**src/rtl/masked_state_array.sv**
```systemverilog
// Multi-share AES 4x4 state register: parallel load, byte-serial push/drain and
// in-place ShiftRows. Every share is a separate instance; nothing crosses shares.

module masked_state_share #(
  parameter int BYTE_W = 8
) (
  input  logic                 clk,
  input  logic                 reset,
  input  logic                 enable,
  input  logic                 load,
  input  logic                 move,
  input  logic                 push,
  input  logic                 shift,
  input  logic [BYTE_W-1:0]    ser_in,
  input  logic [16*BYTE_W-1:0] state_in,
  output logic [16*BYTE_W-1:0] state_out,
  output logic [BYTE_W-1:0]    ser_out
);
  // Byte k = col*4 + row, column-major like the port layout.
  logic [15:0][BYTE_W-1:0] st_q, st_d, st_sr, st_mv;

  for (genvar c = 0; c < 4; c++) begin : g_col
    for (genvar r = 0; r < 4; r++) begin : g_row
      localparam int SRC = (((c + r) % 4) * 4) + r;
      assign st_sr[c*4+r] = st_q[SRC];
    end
  end

  // Serial move: bytes slide toward index 0, the tail takes the pushed byte or zero.
  for (genvar k = 0; k < 15; k++) begin : g_mv
    assign st_mv[k] = st_q[k+1];
  end
  assign st_mv[15] = push ? ser_in : '0;

  always_comb begin
    st_d = st_q;
    if (load)       st_d = state_in;
    else if (move)  st_d = st_mv;
    else if (shift) st_d = st_sr;
  end

  always_ff @(posedge clk) begin
    if (reset)       st_q <= '0;
    else if (enable) st_q <= st_d;
  end

  assign state_out = st_q;
  assign ser_out   = st_q[0];
endmodule

module masked_state_array #(
  parameter int NSHARES = 2,
  parameter int BYTE_W  = 8
) (
  input  logic                         clk,
  input  logic                         reset,
  input  logic                         enable,
  input  logic                         load,
  input  logic                         shift_rows,
  input  logic                         ser_valid,
  output logic                         ser_ready,
  input  logic                         drain,
  input  logic [NSHARES*BYTE_W-1:0]    ser_in,
  output logic [NSHARES*BYTE_W-1:0]    ser_out,
  input  logic [NSHARES*16*BYTE_W-1:0] state_in,
  output logic [NSHARES*16*BYTE_W-1:0] state_out,
  output logic [4:0]                   byte_count,
  output logic                         full
);
  logic [4:0] count_q;
  logic       not_full, push, drain_eff, move, shift;

  assign not_full  = (count_q != 5'd16);
  assign ser_ready = enable & ~load & (not_full | drain);
  assign push      = ser_valid & ser_ready;
  // Draining an empty array is a no-op: nothing shifts and the count holds.
  assign drain_eff = enable & ~load & drain & (count_q != 5'd0);
  assign move      = push | drain_eff;
  assign shift     = enable & ~load & shift_rows & ~not_full & ~push & ~drain;

  always_ff @(posedge clk) begin
    if (reset)
      count_q <= 5'd0;
    else if (enable) begin
      if (load)                     count_q <= 5'd16;
      else if (push && !drain)      count_q <= count_q + 5'd1;
      else if (drain_eff && !push)  count_q <= count_q - 5'd1;
    end
  end

  assign byte_count = count_q;
  assign full       = ~not_full;

  for (genvar s = 0; s < NSHARES; s++) begin : g_share
    masked_state_share #(.BYTE_W(BYTE_W)) u_share (
      .clk       (clk),
      .reset     (reset),
      .enable    (enable),
      .load      (load),
      .move      (move),
      .push      (push),
      .shift     (shift),
      .ser_in    (ser_in[s*BYTE_W +: BYTE_W]),
      .state_in  (state_in[s*16*BYTE_W +: 16*BYTE_W]),
      .state_out (state_out[s*16*BYTE_W +: 16*BYTE_W]),
      .ser_out   (ser_out[s*BYTE_W +: BYTE_W])
    );
  end
endmodule
```
**config.mk**
```make
export PLATFORM = asap7
export DESIGN_NAME = masked_state_array
export DESIGN_NICKNAME = d
export VERILOG_FILES = /design/src/rtl/masked_state_array.sv
export SDC_FILE = /design/constraint.sdc
export NUM_CORES = 1
export LEC_CHECK = 0
export ABC_AREA = 0
export BUFFER_PORTS_ARGS = -buffer_cell BUFx2_ASAP7_75t_R
export CORE_ASPECT_RATIO = 1.2
export CORE_MARGIN = 1
export CORE_UTILIZATION = 36
export CORNER = TC
export CTS_CLUSTER_DIAMETER = 5
export DETAILED_ROUTE_END_ITERATION = 7
export PLACE_DENSITY = 0.64
export SLEW_MARGIN = 20
export SYNTH_ARGS = -nofsm -noshare
export SYNTH_HDL_FRONTEND = slang
export SYNTH_SLANG_ARGS = --single-unit
```
**constraint.sdc**
```tcl
# times in ps, capacitances in fF
create_clock -name clk -period 390 [get_ports clk]
set_input_delay 19.5 -clock clk [delete_from_list [all_inputs] [get_ports clk]]
set_output_delay 19.5 -clock clk [all_outputs]
set_load 5 [all_outputs]
```
**asap7_excerpts/config.mk**
```make
# Some lines of asap7/config.mk
# A value set with ?= is a default, which the design's own settings replace.
export DONT_USE_CELLS          = *x1p*_ASAP7* *xp*_ASAP7*
export DONT_USE_CELLS          += SDF* ICG*
export IO_PLACER_H             ?= M4
export IO_PLACER_V             ?= M5
export MIN_ROUTING_LAYER       ?= M2
export MIN_CLK_ROUTING_LAYER   ?= M4
export MAX_ROUTING_LAYER       ?= M7
```
**asap7_excerpts/tech.lef**
```lef
# Some lines of asap7/lef/asap7_tech_1x_201209.lef
LAYER M1
  TYPE ROUTING ;
  DIRECTION VERTICAL ;
  PITCH 0.036 ;
  WIDTH 0.018 ;
END M1
LAYER M2
  TYPE ROUTING ;
  DIRECTION HORIZONTAL ;
  WIDTH 0.018 ;
  PITCH 0.045 0.036 ;
END M2
LAYER M3
  TYPE ROUTING ;
  DIRECTION VERTICAL ;
  PITCH 0.036 ;
  WIDTH 0.018 ;
END M3
LAYER M4
  TYPE ROUTING ;
  DIRECTION HORIZONTAL ;
  PITCH 0.048 ;
  WIDTH 0.024 ;
END M4
LAYER M5
  TYPE ROUTING ;
  DIRECTION VERTICAL ;
  PITCH 0.048 ;
  WIDTH 0.024 ;
END M5
LAYER M6
  TYPE ROUTING ;
  DIRECTION HORIZONTAL ;
  PITCH 0.064 ;
  WIDTH 0.032 ;
END M6
LAYER M7
  TYPE ROUTING ;
  DIRECTION VERTICAL ;
  PITCH 0.064 ;
  WIDTH 0.032 ;
  TYPE ROUTING ;
  DIRECTION VERTICAL ;
END M7
# Some lines of asap7/lef/asap7sc7p5t_28_R_1x_220121a.lef
SITE asap7sc7p5t
  CLASS CORE ;
  SIZE 0.054 BY 0.270 ;
END asap7sc7p5t
```
**asap7_excerpts/setRC.tcl**
```tcl
# Some lines of asap7/setRC.tcl
# kohm/um and fF/um, for estimates until the routed wires are extracted.
set_layer_rc -layer M2 -resistance 4.62311E-02 -capacitance 1.84542E-01
set_layer_rc -layer M3 -resistance 3.63251E-02 -capacitance 1.53955E-01
set_layer_rc -layer M4 -resistance 2.03083E-02 -capacitance 1.89434E-01
set_layer_rc -layer M5 -resistance 1.93005E-02 -capacitance 1.71593E-01
set_layer_rc -layer M6 -resistance 1.18619E-02 -capacitance 1.76146E-01
set_layer_rc -layer M7 -resistance 1.25311E-02 -capacitance 1.47030E-01
set_wire_rc -signal -resistance 3.23151E-02 -capacitance 1.73323E-01
set_wire_rc -clock -resistance 5.13971E-02 -capacitance 1.44549E-01
```
**asap7_excerpts/cells.lib**
```liberty
/* Parts of the Liberty data used for synthesis and timing (excerpt, values as in the source). It
   holds, for a selection of cell families, the type with the most total area after synthesis of the
   first run. It also covers part of the worst setup path after synthesis of the first run. Some of
   that path's arcs have their delay table, with only the index points near the path's slews and
   loads. The other tables are samples, cut to their first index points. All files have the units
   and conditions of the first. Other cells, attributes and tables are omitted. */
/* asap7/lib/NLDM/asap7sc7p5t_AO_RVT_TT_nldm_211120.lib.gz */
library (asap7sc7p5t_AO_RVT_TT_nldm_211120) {
  delay_model : table_lookup;
  capacitive_load_unit (1,ff);
  leakage_power_unit : "1pW";
  time_unit : "1ps";
  voltage_unit : "1V";
  nom_temperature : 25;
  nom_voltage : 0.7;
  operating_conditions (PVT_0P7V_25C) {
    process : 1;
    temperature : 25;
    voltage : 0.7;
  }
  cell (AO221x1_ASAP7_75t_R) {
    area : 0.1458;
    leakage_power () {
      value : 116.07;
    }
    pin (Y) {
      direction : output;
      function : "(A1 * A2) + (B1 * B2) + (C)";
    }
    pin (A1) {
      direction : input;
      capacitance : 0.47191;
    }
    pin (A2) {
      direction : input;
      capacitance : 0.437606;
    }
    pin (B1) {
      direction : input;
      capacitance : 0.517836;
    }
    pin (B2) {
      direction : input;
      capacitance : 0.484954;
    }
    pin (C) {
      direction : input;
      capacitance : 0.481658;
    }
  }
}
/* asap7/lib/NLDM/asap7sc7p5t_INVBUF_RVT_TT_nldm_220122.lib.gz */
library (asap7sc7p5t_INVBUF_RVT_TT_nldm_211120) {
  lu_table_template (delay_template_7x7_x1) {
    variable_1 : input_net_transition;
    variable_2 : total_output_net_capacitance;
  }
  cell (BUFx2_ASAP7_75t_R) {
    area : 0.0729;
    leakage_power () {
      value : 136.426;
    }
    pin (Y) {
      direction : output;
      function : "A";
      timing () {
        related_pin : "A";
        timing_sense : positive_unate;
        timing_type : combinational;
        cell_fall (delay_template_7x7_x1) {
          index_1 ("10, 20, 40");
          index_2 ("2.88, 5.76");
          values ( \
            "23.2247, 28.4881", \
            "26.8191, 32.0155", \
            "33.4216, 38.7057" \
          );
        }
      }
    }
    pin (A) {
      direction : input;
      capacitance : 0.534279;
    }
  }
  cell (INVx1_ASAP7_75t_R) {
    area : 0.04374;
    pin (Y) {
      direction : output;
      function : "!A";
      timing () {
        related_pin : "A";
        timing_sense : negative_unate;
        timing_type : combinational;
        cell_fall (delay_template_7x7_x1) {
          index_1 ("20, 40");
          index_2 ("0.72, 1.44, 2.88");
          values ( \
            "10.1061, 13.3743, 18.4017", \
            "13.269, 17.8226, 24.5832" \
          );
        }
      }
    }
    pin (A) {
      direction : input;
      capacitance : 0.619928;
    }
  }
}
/* asap7/lib/NLDM/asap7sc7p5t_OA_RVT_TT_nldm_211120.lib.gz */
library (asap7sc7p5t_OA_RVT_TT_nldm_211120) {
  cell (OA211x2_ASAP7_75t_R) {
    area : 0.11664;
    leakage_power () {
      value : 158.446;
    }
    pin (Y) {
      direction : output;
      function : "(A1 * B * C) + (A2 * B * C)";
    }
    pin (A1) {
      direction : input;
      capacitance : 0.488092;
    }
    pin (A2) {
      direction : input;
      capacitance : 0.516908;
    }
    pin (B) {
      direction : input;
      capacitance : 0.393812;
    }
    pin (C) {
      direction : input;
      capacitance : 0.404454;
    }
  }
}
/* asap7/lib/NLDM/asap7sc7p5t_SEQ_RVT_TT_nldm_220123.lib */
library (asap7sc7p5t_SEQ_RVT_TT_nldm_220123) {
  power_lut_template (passive_power_template_7x1) {
    variable_1 : input_transition_time;
  }
  cell (DFFHQNx1_ASAP7_75t_R) {
    area : 0.2916;
    leakage_power () {
      value : 229.737;
    }
    pin (QN) {
      direction : output;
      function : "IQN";
    }
    pin (CLK) {
      direction : input;
      capacitance : 0.474736;
      internal_power () {
        when : "(!D * !QN)";
        fall_power (passive_power_template_7x1) {
          index_1 ("5, 10, 20");
          values ( \
            "0.573837, 0.570405, 0.564506" \
          );
        }
      }
    }
    pin (D) {
      direction : input;
      capacitance : 0.558822;
    }
    ff (IQN,IQNN) {
      clocked_on : "CLK";
      next_state : "!D";
    }
  }
}
/* asap7/lib/NLDM/asap7sc7p5t_SIMPLE_RVT_TT_nldm_211120.lib.gz */
library (asap7sc7p5t_SIMPLE_RVT_TT_nldm_211120) {
  lu_table_template (delay_template_7x7_x1) {
    variable_1 : input_net_transition;
    variable_2 : total_output_net_capacitance;
  }
  cell (AND4x2_ASAP7_75t_R) {
    area : 0.11664;
    pin (Y) {
      direction : output;
      function : "(A * B * C * D)";
      timing () {
        related_pin : "C";
        timing_sense : positive_unate;
        timing_type : combinational;
        cell_rise (delay_template_7x7_x1) {
          index_1 ("20, 40, 80");
          index_2 ("2.88, 5.76, 11.52");
          values ( \
            "43.0265, 50.7215, 63.7453", \
            "46.535, 54.1687, 67.2168", \
            "52.4955, 60.3749, 73.5749" \
          );
        }
      }
    }
    pin (A) {
      direction : input;
      capacitance : 0.594102;
    }
    pin (B) {
      direction : input;
      capacitance : 0.551155;
    }
    pin (C) {
      direction : input;
      capacitance : 0.548683;
    }
    pin (D) {
      direction : input;
      capacitance : 0.565816;
    }
  }
  cell (NAND2x1_ASAP7_75t_R) {
    area : 0.08748;
    pin (Y) {
      direction : output;
      function : "(!A) + (!B)";
      timing () {
        related_pin : "A";
        timing_sense : negative_unate;
        timing_type : combinational;
        cell_rise (delay_template_7x7_x1) {
          index_1 ("10, 20, 40, 80");
          index_2 ("1.44, 2.88, 5.76");
          values ( \
            "15.154, 20.9162, 32.3863", \
            "18.7545, 24.5881, 36.0576", \
            "25.3203, 32.1452, 43.7216", \
            "34.8475, 43.9521, 58.3469" \
          );
        }
      }
    }
    pin (A) {
      direction : input;
      capacitance : 0.990183;
    }
    pin (B) {
      direction : input;
      capacitance : 0.990331;
    }
  }
}
```
# Cells and area after synthesis of the first run, for the excerpt's cell types
[synth_cells_by_type]
columns = ["lib_cell", "count", "area_um2"]
rows = [
  ["DFFHQNx1", 261, 76.108],
  ["AO221x1", 193, 28.139],
  ["OA211x2", 145, 16.913],
  ["BUFx2", 206, 15.017],
  ["INVx1", 269, 11.766],
  ["NAND2x1", 70, 6.124],
  ["AND4x2", 1, 0.117],
  ["types not in the excerpt (29)", 714, 89.361],
  ["all cells", 1859, 243.544],
]

# Worst setup path after synthesis of the first run, arc by arc
# OpenSTA, ideal clock, no wires.
[synth_path_start]
kind = "flip-flop to flip-flop"
launch_clock_arrival_ps = 0.0
[synth_arcs]
columns = ["lib_cell", "pins", "edge_in_out", "in_slew_ps", "fanout", "output_load_fF", "arc_delay_ps", "out_arrival_ps"]
rows = [
  ["DFFHQNx1", "CLK to QN", "rise to rise", 0.0, 5, 4.05, 63.4, 63.4],
  ["AND4x2", "C to Y", "rise to rise", 46.7, 8, 4.97, 53.1, 116.5],
  ["NAND2x1", "A to Y", "rise to fall", 32.8, 2, 1.09, 13.8, 130.2],
  ["BUFx2", "A to Y", "fall to fall", 17.9, 10, 4.25, 28.6, 158.8],
  ["BUFx2", "A to Y", "fall to fall", 18.9, 10, 4.86, 30.0, 188.8],
  ["NAND2x1", "A to Y", "fall to rise", 20.8, 2, 2.11, 21.8, 210.5],
  ["INVx1", "A to Y", "rise to fall", 27.0, 1, 1.49, 15.2, 225.7],
  ["FAx1", "CI to CON", "fall to rise", 16.5, 3, 3.16, 41.5, 267.2],
  ["FAx1", "B to CON", "rise to fall", 75.6, 2, 1.84, 42.6, 309.8],
  ["OR3x1", "A to Y", "fall to fall", 48.5, 2, 1.48, 40.7, 350.5],
  ["AND5x1", "E to Y", "fall to fall", 17.9, 1, 0.48, 27.0, 377.5],
  ["AO221x1", "C to Y", "fall to fall", 7.8, 1, 0.56, 29.2, 406.7],
]
[synth_path_end]
t_arrival_ps = 406.7
required_ps = 383.6
slack_ps = -23.1

==> results of run 1 <==
[registers in the layout, summed over array words and instances (netlist names)]
register                   cells
g_share.u_share.state_out    240
g_share.u_share.ser_out       16
byte_count                     5
[what timing repair did]
action / CTS / global route
resized for setup: 0 / 23
endpoints found under the hold margin: 250 / 101
hold buffers: 501 / 115
setup endpoints to repair: 0 / 108
setup buffers: 0 / 12
[worst max-delay path by stage]
stage	start	to	slack [ps]	cells past startpoint
5_1_grt	byte_count[0]	g_share[1].u_share.state_out[47]	-20	10
2_1_floorplan	byte_count[3]	byte_count[3]	4	11
6_report	byte_count[0]	g_share[0].u_share.state_out[88]	-17	9
4_1_cts	byte_count[1]	g_share[1].u_share.state_out[58]	3	8
3_3_place_gp	byte_count[4]	g_share[0].u_share.state_out[124]	28	6
3_5_place_dp	byte_count[0]	g_share[0].u_share.state_out[125]	22	6
[Yosys cell counts, drive strengths merged, types with 3 or more instances]
library cell / n / share of area (%)
AOI221: 112 / 9.4
INV: 270 / 4.9
AND4: 5 / 0.22
NOR2: 67 / 2.4
DFFHQN: 261 / 31
AO21: 3 / 0.11
NAND2: 70 / 2.5
OR3: 71 / 2.6
OA211: 145 / 6.9
BUF: 261 / 8.9
AO221: 193 / 12
AO32: 80 / 3.8
AND5: 66 / 3.2
AND2: 121 / 4.4
AND3: 4 / 0.14
AOI22: 113 / 6.8
[layer usage]
metal | up-vias | share of wire, % | global-route usage (%)
M2 | 13800 | 30 | 30.2
M7 | - | 0 | 0
M6 | 0 | 0.019 | 0
M3 | 2874 | 50 | 32.0
M1 | 9098 | - | -
M4 | 468 | 14 | 5.56
M5 | 8 | 6.2 | 5.57
[cell families (layout without fill, tap and decap cells)]
kind of cell	Yosys count	count (layout)	share of synthesized area [%]
AO/OA/AOI/OAI	655	655	39.1
adder cells (fa/ha/maj)	2	2	0.168
buffers and inverters	531	1588	13.8
flip-flops	261	261	31.3
AND/OR/NAND/NOR	410	410	15.7
[power by group through the flow]
stage / combinational, mW / sequential, mW / clock, mW
CTS: 1.05 / 1.03 / 1.42
detailed placement: 0.945 / 1.05 / 0
global route: 1.14 / 1.04 / 1.46
finish: 1.11 / 1.04 / 1.42
global placement: 0.941 / 1.05 / 0
floorplan: 0.727 / 1.02 / 0
[through the flow]
| step | setup WS (ps) | hold WS, ps | TNS (ps) | cells | util [%] |
|---|---|---|---|---|---|
| finish | -17.2 | 0.972 | -642 | 3126 | 51.2 |
| detailed placement | 21.7 | 50.0 | 0 | 2417 | 41.0 |
| global placement | 28.3 | 49.4 | 0 | 2417 | 41.0 |
| floorplan | 4.02 | 30.3 | 0 | 1859 | - |
| global route | -20.0 | -0.233 | -863 | 3126 | 51.2 |
| CTS | 3.01 | -19.9 | 0 | 2997 | 49.5 |
[cell type report]
cell class	instances	area share (%)
flip-flops and latches	261	22.1
clock buffers	58	4.84
repair buffers	1239	27.7
inverters	270	3.46
well taps	210	1.78
clock inverters	21	1.09
multi-input cells	1067	39.0
[worst max-delay path, delay by kind of cell (launching register included)]
kind | cells | cell delay [ps]
buffers and inverters | 4 | 113
AND/OR/NAND/NOR | 3 | 124
flip-flops | 1 | 68
AO/OA/AOI/OAI | 2 | 30
==> metrics.txt, run 1 <==
CP arrival 475 ps; Iter 0 DRT Violations about 900; crit-path max FO 37; WL per Instance between 3 and 4 µm; R2R depth 9; Starting Density 36.2%; Routability Congestion 0.650; peak supply drop roughly 0.004 V; vias about 26k; Internal ~2.3 mW; Max Slew Vio Count 0; failing checks setup timing; worst min-delay path class input pin to flop; post-synth net total 2140; Die Span Y approximately 30 µm; total grt overflow 0; nets@finish between 3k and 4k; cell count after synthesis between 1.5k and 2k; worst-path cell chain AND4x2 -> AND4x1 -> OR3x1 -> BUFx6f -> BUFx12f -> BUFx12f -> AOI22x1 -> BUFx2 -> AOI221x1; first-pass GRT wire length around 15000 µm; min-delay src state_in[79]; endpoints failing hold 0; switching power 1.22 mW; final worst-path cycle share 104%; DRT antenna net count 0; final setup vio count between 80 and 90; Global Route Usage Sum between 10% and 20%; mapped cell area between 200 and 250 µm²; M4 wire len about 1500 µm; DP Area between 200 and 300 µm²; Slowest cell on crit path DFFHQNx1; HPWL Detailed 7350 µm; sequential area share after synthesis roughly 31%; CP startpoint kind flop; Max stage delay on crit path approximately 68 ps; Reg clk slew, reported paths between 10 and 15 ps; Comb pwr share between 30% and 40%; Pwr Density just over 10000 nW/µm²; Worst R2R Setup Slack -17 ps; Setup CP Type flop to flop; most frequent cells in the layout BUFx2, INVx1, DFFHQNx1, AO221x1, OA211x2; wl on M2 3180 µm; I/O pin count 558; Hold EP g_share[0].u_share.state_out[79]; Max Buffers Root-to-Sink 3; Main synth FF type DFFHQNx1; sw frac between 30% and 40%; FMAX between 2000 and 2500 MHz; Clock Tree Root BUFx8; CP dominant cell by count BUFx12f; fin area ~340 µm²; die area just under 800 µm²; CTS buffer count between 40 and 50; Yosys warnings 1; Rows roughly 110; RSZ-0062 raised after global routing yes; Antenna diodes 0; DRC viols 0; vias in the first global route 22.9k; H-Tree Level Count 2; slew margin rel. a little over an eighth; DR vias/cell between 8 and 9; clock sink count 261; Setup Skew ~11 ps; ys async rst share 0%; IO Port Bufs approximately 560; sequential group share of total power between 20 and 30%; total power draw around 3.6 mW; CTS tree built; number of max-cap violations 0; Leak Pwr approximately 290 nW; register area approximately 76 µm²; Final Worst Setup Slack -17.2 ps; share of post-route cells with drive strength above 1 54.8%; outcome finished, violations left; largest net degree at the start of global routing roughly 120; Final Routed Wirelength 10600 µm; Fillers ~3.1k; most common cell after layout, fill and taps aside BUFx2; syn avg cell area 0.131 µm²; power share of the clock group 39.8%; R2R Path End g_share[0].u_share.state_out[88]; Reg2Reg Launch Point byte_count[0]; worst-margin pin slew roughly 280 ps; core area approximately 670 µm²; Skew-Pair Late Insertion Delay roughly 95 ps; Hold Crit Depth 6; crit path time final slightly above 400 ps; M3 WL roughly 5300 µm; Area Growth Syn to Fin 41.2%; CP Capture Type flop; Initial DRT Pass Iterations 5; Die Width between 20 and 30 µm; WP data required between 400 and 500 ps; Yosys reg bits 261; area occupied by multi-input gates between 100 and 150 µm²; post-synth cell types 36
Note: power is estimated with default switching activity, not from simulation.
==> run 2: changes to the inputs <==
- PLACE_DENSITY: 0.64 -> 0.62
- clock period: 390 -> 520 ps (I/O delays scaled with it)
==> metrics.txt, run 2 (synthesized netlist as in run 1, its figures left out) <==
outcome complete, no violations; post-cts repair resize count 0; Worst Hold Slack ~4.1 ps; M4 wire len approximately 1400 µm; number of post-CTS setup repair buffers 0; clock sink count approximately 260; register area ~76 µm²; crit-path leading delay family buffers and inverters; WP data required 597 ps; slew margin rel. 21.3%; CTS buffer count 47; Final Routed Wirelength roughly 10000 µm; RSZ-0062 raised after global routing no; Reg2Reg Launch Point byte_count[3]; CP startpoint kind flop; Worst R2R Setup Slack 9 ps; final worst-path cycle share between 90% and 100%; Place WS between 50 and 60 ps; Area Growth Syn to Fin 38.6%; sequential group share of total power around 28%; HPWL Detailed roughly 7100 µm; DR vias/cell approximately 8.4; Skew-Pair Late Insertion Delay approximately 97 ps; number of max-cap violations 0; Global Route Usage Sum about 15%; Slowest cell on crit path DFFHQNx1; Final Worst Setup Slack roughly 8.9 ps; IO Port Bufs between 500 and 600; Rows 105; Pwr Density 8250 nW/µm²; CP Capture Type flop; R2R Path End g_share[0].u_share.state_out[11]; DRC viols 0; Comb pwr share between 20 and 30%; CTS tree built; fin area approximately 340 µm²; Fillers approximately 3.2k; Die Span Y 30.5 µm; worst-margin pin slew approximately 250 ps; total power draw roughly 2.8 mW; crit path time final between 500 and 600 ps; max reg flops 240; final setup vio count 0; Hold EP g_share[0].u_share.state_out[42]; Fin Setup TNS 0 ps; area occupied by multi-input gates 134 µm²; Max Buffers Root-to-Sink 3; wl on M2 ~3100 µm; Buf/Inv on CP 4; Setup Skew roughly 11 ps; M3 WL 5140 µm; I/O pin count approximately 560; Hold Crit Depth 2; peak supply drop 0.00288 V; most frequent cells in the layout BUFx2, INVx1, DFFHQNx1, AO221x1, OA211x2; Clock Tree Root BUFx8; Antenna diodes 0; Setup CP Type flop to flop; core area approximately 670 µm²; Leak Pwr approximately 290 nW; Iter 0 DRT Violations between 900 and 1k; H-Tree Level Count 2; # hold bufs at CTS 497; CP dominant cell by count BUFx2; vias about 26k; first-pass GRT wire length ~14000 µm; Reg clk slew, reported paths between 10 and 15 ps; worst min-delay path class input pin to flop; Internal between 1.5 and 2 mW; Max Slew Vio Count 0; crit-path max FO 76; total grt overflow 0; Setup crit start byte_count[3]; Routability Congestion 0.624; Initial DRT Pass Iterations 5; Max stage delay on crit path around 70 ps; die area ~780 µm²; endpoints failing hold 0; power share of the clock group a little over two fifths; final core utilization 50.2%; FMAX around 2000 MHz; WL per Instance 3.39 µm; most common cell after layout, fill and taps aside BUFx2; placed cell count 2397; share of post-route cells with drive strength above 1 a little over half; post-route insts no fill just over 3k; min-delay src reset; Starting Density between 30% and 40%; vias in the first global route ~23k; worst-path cell chain AND4x2 -> AND4x1 -> OR3x1 -> BUFx10 -> BUFx24 -> AOI22x1 -> BUFx2 -> AOI221x1 -> BUFx2; largest net degree at the start of global routing around 150; DRT antenna net count 0; switching power 0.895 mW; nets@finish roughly 3.1k; sw frac roughly a third; Die Width roughly 26 µm; R2R depth 9; CP arrival approximately 600 ps; DP Area between 200 and 300 µm²
-- run 2: changes by cell type in the layout (fill, tap and decap cells not counted), sizes merged --
cell / previous run / this run
CKINVDC: 7 / 2
BUF: 1297 / 1212
INV: 284 / 279
-- run 2: worst reg2reg max path, stage by stage, from the launching register on --
cell and delay, ps:
DFFHQNx1 70, AND4x2 58, AND4x1 42, OR3x1 47
BUFx10 43, BUFx24 103, AOI22x1 54, BUFx2 31
AOI221x1 15, BUFx2 27
-- run 2: power groups by stage --
stage | logic, mW | registers, mW | clock network, mW
global route | 0.827 | 0.780 | 1.23
finish | 0.803 | 0.778 | 1.20
floorplan | 0.545 | 0.764 | 0
global placement | 0.698 | 0.790 | 0
CTS | 0.781 | 0.777 | 1.20
detailed placement | 0.701 | 0.790 | 0
-- run 2: worst max path at each step --
stage / endpoint / slack, ps / cells past startpoint
after global placement: g_share[0].u_share.state_out[120] / 63 / 7
after floorplan: byte_count[3] / 107 / 11
after CTS: g_share[0].u_share.state_out[9] / 70 / 8
final: g_share[0].u_share.state_out[11] / 9 / 9
after detailed placement: g_share[0].u_share.state_out[123] / 57 / 7
after global routing: g_share[0].u_share.state_out[11] / 18 / 9
-- run 2: area by class of cell --
class	instances	area share, %
clock inverter	11	0.462
tap	210	1.81
clock buffer	75	6.13
multi-input combinational	1067	39.7
sequential	261	22.6
inverter	270	3.52
timing repair buffer	1137	25.9
-- run 2: routing by layer --
layer,GRT usage (%),vias to the layer above,part of all wire [%]
M1,-,8905,-
M2,30.3,13400,31
M3,32.1,2696,50
M4,5.45,479,14
M5,4.87,6,5.8
M6,0,0,0.019
M7,0,-,0
